==> config.mk <==
export PLATFORM = asap7
export DESIGN_NAME = gpr_wb_arbiter
export DESIGN_NICKNAME = d
export VERILOG_FILES = /design/src/rtl/gpr_wb_arbiter.sv
export SDC_FILE = /design/constraint.sdc
export NUM_CORES = 1
export LEC_CHECK = 0
export ABC_CLOCK_PERIOD_IN_PS = 410
export BUFFER_PORTS_ARGS = -buffer_cell BUFx2_ASAP7_75t_R
export CAP_MARGIN = 25
export CORE_ASPECT_RATIO = 0.8
export CORE_MARGIN = 1
export CORE_UTILIZATION = 45
export CORNER = TC
export CTS_CLUSTER_SIZE = 10
export DETAILED_ROUTE_END_ITERATION = 16
export HOLD_SLACK_MARGIN = 3.0
export PLACE_DENSITY = 0.66
export SYNTH_ARGS = -nofsm -noshare
export SYNTH_HDL_FRONTEND = slang
export SYNTH_SLANG_ARGS = --single-unit
==> constraint.sdc <==
# times in ps, capacitances in fF
create_clock -name clk -period 410 [get_ports clk]
set_clock_uncertainty 5 [all_clocks]
set_input_delay 102.5 -clock clk [delete_from_list [all_inputs] [get_ports clk]]
set_output_delay 102.5 -clock clk [all_outputs]
set_load 3 [all_outputs]
==> src/rtl/gpr_wb_arbiter.sv <==
// Writeback arbiter: queues ALU and load results in two small FIFOs and merges them
// round-robin onto the single registered GPR write port, exporting a pending-write mask.
module gpr_wb_arbiter #(
    parameter int DEPTH = 2,
    parameter int W     = 32,
    parameter int AW    = 5
) (
    input  logic          clk,
    input  logic          rstn,
    input  logic          alu_valid,
    output logic          alu_ready,
    input  logic [AW-1:0] alu_dst,
    input  logic [W-1:0]  alu_data,
    input  logic          mem_valid,
    output logic          mem_ready,
    input  logic [AW-1:0] mem_dst,
    input  logic [W-1:0]  mem_data,
    output logic [W-1:0]  sin,
    output logic [AW-1:0] sc,
    output logic          sw,
    output logic [31:0]   pending,
    output logic          idle
);

    localparam int PW = $clog2(DEPTH);
    localparam int CW = PW + 1;
    localparam int EW = AW + W;

    // Index 0 is the ALU source, index 1 the load unit.
    logic [EW-1:0] fifo_q [2][DEPTH];
    logic [PW-1:0] wr_ptr_q [2];
    logic [PW-1:0] wr_ptr_d [2];
    logic [PW-1:0] rd_ptr_q [2];
    logic [PW-1:0] rd_ptr_d [2];
    logic [CW-1:0] cnt_q [2];
    logic [CW-1:0] cnt_d [2];
    logic [EW-1:0] in_entry [2];

    logic [1:0]    in_valid, ready, push, pop, not_empty;
    logic          last_mem_q, last_mem_d;
    logic          gnt_alu, gnt_mem;
    logic [EW-1:0] head_entry;
    logic [AW-1:0] head_dst;
    logic          sw_q, sw_d;
    logic [AW-1:0] sc_q, sc_d;
    logic [W-1:0]  sin_q, sin_d;

    assign in_valid    = {mem_valid, alu_valid};
    assign in_entry[0] = {alu_dst, alu_data};
    assign in_entry[1] = {mem_dst, mem_data};

    // Ready comes from occupancy and reset only, so there is no path from valid or pop.
    always_comb begin
        ready     = '0;
        not_empty = '0;
        for (int s = 0; s < 2; s++) begin
            ready[s]     = rstn & (cnt_q[s] != CW'(DEPTH));
            not_empty[s] = (cnt_q[s] != '0);
        end
    end

    assign push      = in_valid & ready;
    assign alu_ready = ready[0];
    assign mem_ready = ready[1];

    assign gnt_alu    = rstn & not_empty[0] & (~not_empty[1] | last_mem_q);
    assign gnt_mem    = rstn & not_empty[1] & ~gnt_alu;
    assign pop        = {gnt_mem, gnt_alu};
    assign head_entry = gnt_alu ? fifo_q[0][rd_ptr_q[0]] : fifo_q[1][rd_ptr_q[1]];
    assign head_dst   = head_entry[EW-1:W];

    always_comb begin
        for (int s = 0; s < 2; s++) begin
            wr_ptr_d[s] = push[s] ? wr_ptr_q[s] + PW'(1) : wr_ptr_q[s];
            rd_ptr_d[s] = pop[s] ? rd_ptr_q[s] + PW'(1) : rd_ptr_q[s];
            cnt_d[s]    = cnt_q[s] + CW'(push[s]) - CW'(pop[s]);
        end
        last_mem_d = gnt_alu ? 1'b0 : (gnt_mem ? 1'b1 : last_mem_q);
    end

    // A consumed r0 entry clears the port instead of holding the previous write.
    always_comb begin
        sw_d  = 1'b0;
        sc_d  = sc_q;
        sin_d = sin_q;
        if (gnt_alu || gnt_mem) begin
            if (head_dst != '0) begin
                sw_d  = 1'b1;
                sc_d  = head_dst;
                sin_d = head_entry[W-1:0];
            end else begin
                sc_d  = '0;
                sin_d = '0;
            end
        end
    end

    always_ff @(posedge clk) begin
        if (!rstn) begin
            for (int s = 0; s < 2; s++) begin
                wr_ptr_q[s] <= '0;
                rd_ptr_q[s] <= '0;
                cnt_q[s]    <= '0;
            end
            last_mem_q <= 1'b1;
            sw_q       <= 1'b0;
            sc_q       <= '0;
            sin_q      <= '0;
        end else begin
            for (int s = 0; s < 2; s++) begin
                wr_ptr_q[s] <= wr_ptr_d[s];
                rd_ptr_q[s] <= rd_ptr_d[s];
                cnt_q[s]    <= cnt_d[s];
            end
            last_mem_q <= last_mem_d;
            sw_q       <= sw_d;
            sc_q       <= sc_d;
            sin_q      <= sin_d;
        end
    end

    always_ff @(posedge clk) begin
        for (int s = 0; s < 2; s++) begin
            if (push[s]) fifo_q[s][wr_ptr_q[s]] <= in_entry[s];
        end
    end

    // Walk only the occupied slots, starting from each head.
    always_comb begin
        pending = '0;
        for (int s = 0; s < 2; s++) begin
            for (int k = 0; k < DEPTH; k++) begin
                if (CW'(k) < cnt_q[s])
                    pending[fifo_q[s][rd_ptr_q[s] + PW'(k)][EW-1:W]] = 1'b1;
            end
        end
        if (sw_q) pending[sc_q] = 1'b1;
        pending[0] = 1'b0;
        if (!rstn) pending = '0;
    end

    assign sw   = sw_q;
    assign sc   = sc_q;
    assign sin  = sin_q;
    assign idle = (cnt_q[0] == '0) && (cnt_q[1] == '0) && !sw_q;

endmodule

==> impl_metrics.toml, run 1 <==
[outcome]
outcome = "finished with violations"
violations = "negative setup slack"

[drt]
vias = 12100
wl_m2_um = 1590
dr.pass1.iters = 4
m4_length_um = 542
m3RoutedLength_um = 1530
drt_wl_total_um = 3800
avgViaCountPerCell = 8.15
drt_iter0_drc = 434
ant_nets = 0
post-route-drc-count = 0
wire_per_inst_um = 2.56

[synth]
syn_inst = 1213
synth_cell_types = 29
ys_ff_latch = 195
seq_area_frac_synth_pct = 38.0
synth_top_area_share_pct = 38.0
yosys-top-cells-count = "DFFHQNx1, AO21x1, NOR2x1, INVx1, OA211x2"
synthArstFlopShare_pct = 0
yosysTopAreaCell = "DFFHQNx1"
ys_top_cells_by_area = "DFFHQNx1, AO21x1, NOR2x1, OA211x2, OA21x2"
synthFlopType = "DFFHQNx1"
synth-warning-count = 1
syn_nets = 1291
postSynthAreaPerCell_um2 = 0.123
syn_area_um2 = 150
yosysMostFrequentCell = "DFFHQNx1"

[global_route]
grt_pass1_vias = 10300
grt_overflow = 0
grt.total_usage_pct = 10.9
grt_max_degree = 66
grt_pass1_wl_um = 5680

[floorplan]
std_cell_rows = 60
chipHeight_um = 18.3
io_pins = 151
coreArea_um2 = 330
dieArea_um2 = 410
chipWidth_um = 22.4
initial_utilization_pct = 45.4

[clocking]
clock-sinks = 195
clk_pin_slew_ps = 18
postCtsHoldBufs = 0
htreeDepth = 4
numCtsBuffers = 17
cts_buffer_depth = 2
clk_latency_ps = 87
cts_tree = "done"
cts_root_buf = "BUFx4"

[pwr]
swShare_pct = 32.9
peakVddDrop_uv = 3640
leakagePower_nw = 156
clockPowerShare_pct = 21.9
p_comb_share_pct = 33.9
power_density_nw_per_um2 = 11500
p_sw_w = 0.000653
intPower_w = 0.00133
seq_power_share_pct = 44.2

[critical_path]
crit_family = "compound AO/OA/AOI/OAI gates"
worstPathRequired_ps = 303
crit_slowest_cell = "DFFHQNx1"
cp_max_fo = 7
cp_cell_sequence = "BUFx6f, BUFx12f, AND2x4, AOI21x1, AND5x1, AO221x1, OA21x2, BUFx6f"
cp_num_buf_inv = 3
cp_common_cell = "BUFx6f"
critical_path_class = "reg -> out"
critPathMaxStageDelay_ps = 62
arrival_ps = 365
critPathCaptureType = "output pin"
startpoint_type = "flop"

[layout]
area_delta_synth_final_pct = 15.3
fin_nets = 1430
final_layout_size_suffix_gt1_share_pct = 33.9
diodes = 0
fin_area_um2 = 173

[timing]
rsz0062_at_grt = "yes"
fin_crit_ps = 473
finalSetupTns_ps = -1770
max-slew-margin-rel_pct = 32.9
maxSlewViolCount = 0
worst_slack_ps = -62.8
setup_viol = 31
hold_viol = 0
fmax_mhz = 2120
period_share_pct = 115
max_slew.worst_pin.slew_ps = 215

[hold_path]
min_path_type = "in -> reg"

[placement]
place_area_um2 = 160
hpwl_um = 2630
gp_congestion = 0.634
portBuffers = 149

[job]
max-cap-violations = 0
==> power by group through the flow <==
stage	clock [W]	combinational [W]	sequential (W)
floorplan	0	0.000506	0.000885
global placement	0	0.000602	0.000894
detailed placement	0	0.000606	0.000895
CTS	0.000440	0.000660	0.000879
global route	0.000458	0.000699	0.000886
finish	0.000435	0.000673	0.000879
==> cells in the final DEF (no fill, tap or decap), drive strengths merged, types with 17 or more instances in the layout <==
cell type	Yosys	routed
BUF	94	235
DFFHQN	195	195
AO21	179	180
NOR2	152	152
INV	118	123
OA211	75	78
NAND2	74	74
OA21	68	68
AO32	56	56
AND3	49	49
AND2	41	41
AO221	27	27
AOI21	19	20
AND5	17	17
==> logic make-up after synthesis <==
group | share of synthesized area (%)
AO/OA/AOI/OAI | 32.0
AND/OR/NAND/NOR | 21.5
buffers and inverters | 8.50
flip-flops | 38.0
other | 0.0292
==> registers in the layout, summed over array words and instances, names as in the netlist <==
| register | cells |
|---|---|
| last_mem_q | 1 |
| wr_ptr_q | 2 |
| sw | 1 |
| cnt_q | 4 |
| fifo_q | 148 |
| sc | 5 |
| sin | 32 |
| rd_ptr_q | 2 |
==> path summary, 6_finish.rpt <==
check                                            startpoint                       end  slack, ps  cells after the start
worst min register to register         sin[29]$_SDFFE_PN0P_      sin[29]$_SDFFE_PN0P_         62                      2
worst max-delay path            rd_ptr_q[0][1]$_SDFFE_PN0P_               pending[29]        -63                      8
worst min-delay path                             mem_dst[3]  fifo_q[0][109]$_DFFE_PP_         32                      2
worst max register to register       cnt_q[0][2]$_SDFF_PN0_      sin[26]$_SDFFE_PN0P_         27                      6
==> metrics by stage <==
step / worst slack [ps] / util, % / power, W / hold WS [ps] / cells
2_1_floorplan: 17.0 / - / 0.00139 / 64.6 / 1213
3_3_place_gp: 19.1 / 48.5 / 0.00150 / 61.9 / 1421
3_5_place_dp: 16.3 / 48.5 / 0.00150 / 62.2 / 1421
4_1_cts: -60.4 / 52.2 / 0.00198 / 28.3 / 1483
5_1_grt: -75.4 / 52.3 / 0.00204 / 24.5 / 1484
6_report: -62.8 / 52.3 / 0.00199 / 31.9 / 1484
==> cell type report <==
| cell class | count | area (um2) |
|---|---|---|
| Fill cell | 1766 | 157 |
| Multi-Input combinational cell | 810 | 82.1 |
| Sequential cell | 195 | 56.9 |
| Timing Repair Buffer | 209 | 19.7 |
| Inverter | 118 | 5.25 |
| Clock buffer | 26 | 4.64 |
| Tap cell | 120 | 3.50 |
| Clock inverter | 5 | 0.437 |
| Tie cell | 1 | 0.0437 |
==> what timing repair did <==
item / 4_1_cts / 5_1_grt
hold endpoints to repair: 0 / 0
cloned: 9 / 0
resized for setup: 102 / 14
setup endpoints to repair: 31 / 31
setup buffers: 22 / 1
pin swaps: 64 / 24
==> per-layer routing <==
layer	GRT usage [%]	share of wire [%]	vias up
M2	29.2	42	6388
M5	2.55	3.5	2
M7	0	0	-
M6	0	0.026	0
M1	-	-	4574
M3	17.9	40	964
M4	4.56	14	166
Power figures use the tool's default switching activity.
==> run 2, diff against run 1 <==
--- a/config.mk
+++ b/config.mk
@@ -10,12 +10,12 @@
 export CAP_MARGIN = 25
 export CORE_ASPECT_RATIO = 0.8
 export CORE_MARGIN = 1
-export CORE_UTILIZATION = 45
+export CORE_UTILIZATION = 50
 export CORNER = TC
 export CTS_CLUSTER_SIZE = 10
 export DETAILED_ROUTE_END_ITERATION = 16
 export HOLD_SLACK_MARGIN = 3.0
-export PLACE_DENSITY = 0.66
+export PLACE_DENSITY = 0.72
 export SYNTH_ARGS = -nofsm -noshare
 export SYNTH_HDL_FRONTEND = slang
 export SYNTH_SLANG_ARGS = --single-unit
==> run 2 against run 1 <==
Flip-flop and latch count stayed put. Sequential power hardly changed. Combinational power is 3% lower. Die area is 9.0% lower. First-iteration DRC count is 3.0% lower. Critical path depth stayed put. Global-route usage is 0.55 points higher. Clock power is 5.7% higher. Critical path type unchanged. Clock-buffer cell count is 1 lower. Design area is 1.5% lower. The run still ends with negative setup slack unresolved. Non-clock buffer count is 7 lower.
==> impl_metrics.toml, run 2 (same netlist as run 1, synthesis figures left out) <==
[timing]
max_slew.worst_pin.slew_ps = 217
rsz0062_at_grt = "yes"
worst_slack_ps = -69.8
max-slew-margin-rel_pct = 32.1
period_share_pct = 117
hold_viol = 0
maxSlewViolCount = 0
fin_crit_ps = 480
fmax_mhz = 2080
setup_viol = 31

[critical_path]
startpoint_type = "flop"
cp_max_fo = 7
critical_path_class = "reg -> out"
arrival_ps = 372
critPathCaptureType = "output pin"
worstPathRequired_ps = 303

[floorplan]
chipHeight_um = 17.5
chipWidth_um = 21.3
initial_utilization_pct = 50.5
dieArea_um2 = 373
io_pins = 151
coreArea_um2 = 297
std_cell_rows = 57

[global_route]
grt_max_degree = 66
grt.total_usage_pct = 11.5
grt_pass1_wl_um = 5420
grt_pass1_vias = 10100
grt_overflow = 0

[drt]
dr.pass1.iters = 4
post-route-drc-count = 0
drt_wl_total_um = 3600
ant_nets = 0
avgViaCountPerCell = 8.14
vias = 12000
drt_iter0_drc = 421
wire_per_inst_um = 2.45

[layout]
largest_reg_flops = 148
instances_no_fill = 1468
final_cell_mix = "DFFHQNx1, AO21x1, NOR2x1, BUFx2, INVx1"
finish.utilization_pct = 57.3
diodes = 0
area_delta_synth_final_pct = 13.6
fin_nets = 1421
final_layout_size_suffix_gt1_share_pct = 33.3
final_common_cell = "DFFHQNx1"

[pwr]
power_density_nw_per_um2 = 11700
finalPower_w = 0.00199
peakVddDrop_uv = 3630
leakagePower_nw = 151

[placement]
portBuffers = 149
hpwl_um = 2530
gp_congestion = 0.642
numPlacedInstances = 1416

[clocking]
clk_latency_ps = 86
cts_root_buf = "BUFx4"
clock-sinks = 195
numCtsBuffers = 17
clk_pin_slew_ps = 18
cts_buffer_depth = 2
cts_tree = "done"
htreeDepth = 4

[job]
max-cap-violations = 0

[outcome]
outcome = "finished with violations"
violations = "negative setup slack"

[hold_path]
min_path_type = "in -> reg"
## run 2: cell types whose count changed in the layout (fill, tap and decap cells not counted), moves of 4 or more
cell | before | now
BUFx2 | 119 | 131
AND3x2 | 5 | 9
AND3x1 | 42 | 38
BUFx6f | 51 | 33
## run 2: area by class of cell
class                           instances  area, um2
Fill cell                            1602        127
Multi-Input combinational cell        808       81.4
Sequential cell                       195       56.9
Timing Repair Buffer                  202       17.7
Inverter                              118       5.23
Clock buffer                           25       5.07
Tap cell                              114       3.32
Clock inverter                          5      0.394
Tie cell                                1     0.0437
## run 2: worst paths after layout
| path | start | end | slack (ps) | cells past startpoint |
|---|---|---|---|---|
| worst max-delay path | rd_ptr_q[0][1]$_SDFFE_PN0P_ | pending[14] | -70 | 8 |
| worst max register to register | cnt_q[0][3]$_SDFF_PN0_ | sin[20]$_SDFFE_PN0P_ | 40 | 6 |
| worst min register to register | sin[3]$_SDFFE_PN0P_ | sin[3]$_SDFFE_PN0P_ | 62 | 2 |
| worst min-delay path | mem_dst[2] | fifo_q[0][108]$_DFFE_PP_ | 33 | 2 |
## run 2: where the power goes
| group | internal, W | switching (W) | leakage (nW) |
|---|---|---|---|
| clock | 0.000260 | 0.000200 | 7.99 |
| sequential | 0.000773 | 0.000104 | 44.7 |
| combinational | 0.000318 | 0.000337 | 98.5 |
| total | 0.00135 | 0.000641 | 151 |
## run 2: critical path: stages, from the launching register on
cell and delay [ps]:
DFFHQNx2 78, BUFx6f 31, AND2x4 24, AOI21x1 21, BUFx6f 26, AND5x1 41, AO221x1 23, OA21x2 24
BUFx6f 18
## run 2: stage by stage
step / TNS, ps / hold slack (ps) / cell area, um2 / setup slack (ps)
floorplan: 0 / 64.6 / 150 / 17.0
global placement: 0 / 61.7 / 160 / 11.6
detailed placement: 0 / 62.2 / 160 / 7.56
CTS: -1947 / 29.6 / 170 / -66.5
global route: -2302 / 27.0 / 170 / -78.9
finish: -1992 / 33.0 / 170 / -69.8
## run 2: metal layers
layer / up-vias / part of all wire [%] / wire length (um) / global-route usage [%]
M1: 4552 / - / - / -
M2: 6353 / 44 / 1570 / 31.7
M3: 909 / 40 / 1450 / 18.7
M4: 138 / 13 / 468 / 3.89
M5: 0 / 2.9 / 103 / 2.34
M6: 0 / 0 / 0 / 0
M7: - / 0 / 0 / 0
## run 2: timing repair
item / in CTS / in global routing
endpoints found under the setup margin: 31 / 31
setup buffers: 15 / 1
gates cloned: 6 / 0
pin swaps: 27 / 11
resized for setup: 64 / 8
hold buffers: 0 / 0
==> run 3, diff against run 2 <==
--- a/config.mk
+++ b/config.mk
@@ -8,14 +8,16 @@
 export ABC_CLOCK_PERIOD_IN_PS = 410
 export BUFFER_PORTS_ARGS = -buffer_cell BUFx2_ASAP7_75t_R
 export CAP_MARGIN = 25
+export CELL_PAD_IN_SITES_DETAIL_PLACEMENT = 1
+export CELL_PAD_IN_SITES_GLOBAL_PLACEMENT = 1
 export CORE_ASPECT_RATIO = 0.8
 export CORE_MARGIN = 1
-export CORE_UTILIZATION = 50
+export CORE_UTILIZATION = 46
 export CORNER = TC
 export CTS_CLUSTER_SIZE = 10
 export DETAILED_ROUTE_END_ITERATION = 16
 export HOLD_SLACK_MARGIN = 3.0
-export PLACE_DENSITY = 0.72
+export PLACE_DENSITY_LB_ADDON = 0.1
 export SYNTH_ARGS = -nofsm -noshare
 export SYNTH_HDL_FRONTEND = slang
 export SYNTH_SLANG_ARGS = --single-unit
==> run 3 against run 2 <==
The run still ends with negative setup slack unresolved. Critical path type unchanged. Cell count increased by 0.75%. Sequential power about the same. Design area increased by 1.9%. Combinational power increased by 3%.
==> impl_metrics.toml, run 3 (same netlist as run 1, synthesis figures left out) <==
[critical_path]
crit_slowest_cell = "DFFHQNx2"
startpoint_type = "flop"
critPathMaxStageDelay_ps = 74
cp_max_fo = 6
critPathCaptureType = "output pin"
critical_path_class = "reg -> out"
arrival_ps = 373
cp_cell_sequence = "BUFx6f, AND2x4, AOI21x1, BUFx3, AND5x1, AO221x1, OA21x2, BUFx6f"
cp_common_cell = "BUFx6f"
worstPathRequired_ps = 303

[outcome]
violations = "negative setup slack"
outcome = "finished with violations"

[timing]
hold_viol = 0
fmax_mhz = 2080
max-slew-margin-rel_pct = 33.9
rsz0062_at_grt = "yes"
period_share_pct = 117
fin_crit_ps = 480
maxSlewViolCount = 0
max_slew.worst_pin.slew_ps = 212
setup_viol = 31
worst_slack_ps = -70.2

[layout]
final_layout_size_suffix_gt1_share_pct = 34.5
final_common_cell = "DFFHQNx1"
final_cell_mix = "DFFHQNx1, AO21x1, NOR2x1, BUFx2, INVx1"
fillers = 2280
fin_area_um2 = 173
area_delta_synth_final_pct = 15.8
diodes = 0
fin_nets = 1426
largest_reg_flops = 148
instances_no_fill = 1479

[pwr]
clockPowerShare_pct = 25.5
leakagePower_nw = 156
power_density_nw_per_um2 = 12000
peakVddDrop_uv = 4220
p_comb_share_pct = 32.3
swShare_pct = 32.1
seq_power_share_pct = 42.2
p_sw_w = 0.000668
intPower_w = 0.00141

[floorplan]
chipWidth_um = 22.2
chipHeight_um = 18.1
coreArea_um2 = 321
initial_utilization_pct = 46.7
io_pins = 151
dieArea_um2 = 402
std_cell_rows = 59

[placement]
portBuffers = 149
numPlacedInstances = 1423
place_ws_ps = 15.4
place_area_um2 = 160
hpwl_um = 2790
gp_congestion = 0.624

[drt]
ant_nets = 0
vias = 12100
wire_per_inst_um = 2.68
post-route-drc-count = 0
avgViaCountPerCell = 8.18
drt_iter0_drc = 366
dr.pass1.iters = 4
drt_wl_total_um = 3970

[clocking]
cts_tree = "done"
clock-sinks = 195
cts_buffer_depth = 2
htreeDepth = 4
clk_latency_ps = 89
clk_pin_slew_ps = 19
cts_root_buf = "BUFx4"
postCtsHoldBufs = 0
numCtsBuffers = 17

[global_route]
grt_pass1_wl_um = 5910
grt_max_degree = 75
grt_pass1_vias = 10800
grt_overflow = 0
grt.total_usage_pct = 11.8

[hold_path]
min_path_type = "in -> reg"

[job]
max-cap-violations = 0
run 3: stage by stage:
step	util [%]	total power (W)	TNS, ps	hold WS (ps)
6_report	54.0	0.00208	-1987	29.8
5_1_grt	54.0	0.00214	-2365	22.7
4_1_cts	53.9	0.00207	-1963	26.1
3_5_place_dp	50.0	0.00151	0	62.1
3_3_place_gp	50.0	0.00151	0	61.7
2_1_floorplan	-	0.00139	0	64.6
run 3: what timing repair did:
action,CTS,global route
gates resized for setup,92,8
pin swaps,41,7
endpoints found under the setup margin,31,31
gates cloned,8,1
setup buffers,14,1
run 3: path summary, 6_finish.rpt:
| kind | startpoint | endpoint | slack [ps] | depth (start not counted) |
|---|---|---|---|---|
| worst max-delay path | rd_ptr_q[0][1]$_SDFFE_PN0P_ | pending[14] | -70 | 8 |
| worst max register to register | cnt_q[0][2]$_SDFF_PN0_ | sin[20]$_SDFFE_PN0P_ | 40 | 6 |
| worst min register to register | sin[2]$_SDFFE_PN0P_ | sin[2]$_SDFFE_PN0P_ | 62 | 2 |
| worst min-delay path | mem_dst[3] | fifo_q[0][146]$_DFFE_PP_ | 30 | 2 |
run 3: worst max-delay path, delay by kind of cell, from the launching register on:
family	cells	cell delay, ps
AOI/OAI and AO/OA	3	67
and+or+nand+nor	2	60
buffers and inverters	3	81
DFF	1	74
run 3: final cells by class:
type                    count  area (um2)  area share, %
clock buffers              28        6.07           3.50
clock inverters             4       0.642          0.370
inverters                 118        5.21           3.00
multi-input cells         808        82.6           47.6
flip-flops and latches    195        56.9           32.8
well taps                 118        3.44           1.98
tie cells                   1      0.0437         0.0252
repair buffers            207        18.5           10.7
run 3: power by group through the flow:
| stage | sequential (W) | combinational [W] | clock (W) |
|---|---|---|---|
| global route | 0.000885 | 0.000701 | 0.000551 |
| global placement | 0.000893 | 0.000614 | 0 |
| finish | 0.000877 | 0.000673 | 0.000529 |
| detailed placement | 0.000895 | 0.000620 | 0 |
| floorplan | 0.000885 | 0.000506 | 0 |
| CTS | 0.000878 | 0.000661 | 0.000534 |
run 3: metal layers:
| layer | global-route usage, % | wire [um] | vias to the layer above |
|---|---|---|---|
| M6 | 0 | 5 | 0 |
| M5 | 3.54 | 155 | 4 |
| M1 | - | - | 4562 |
| M4 | 4.08 | 449 | 148 |
| M7 | 0 | 0 | - |
| M3 | 19.1 | 1570 | 808 |
| M2 | 32.0 | 1780 | 6583 |
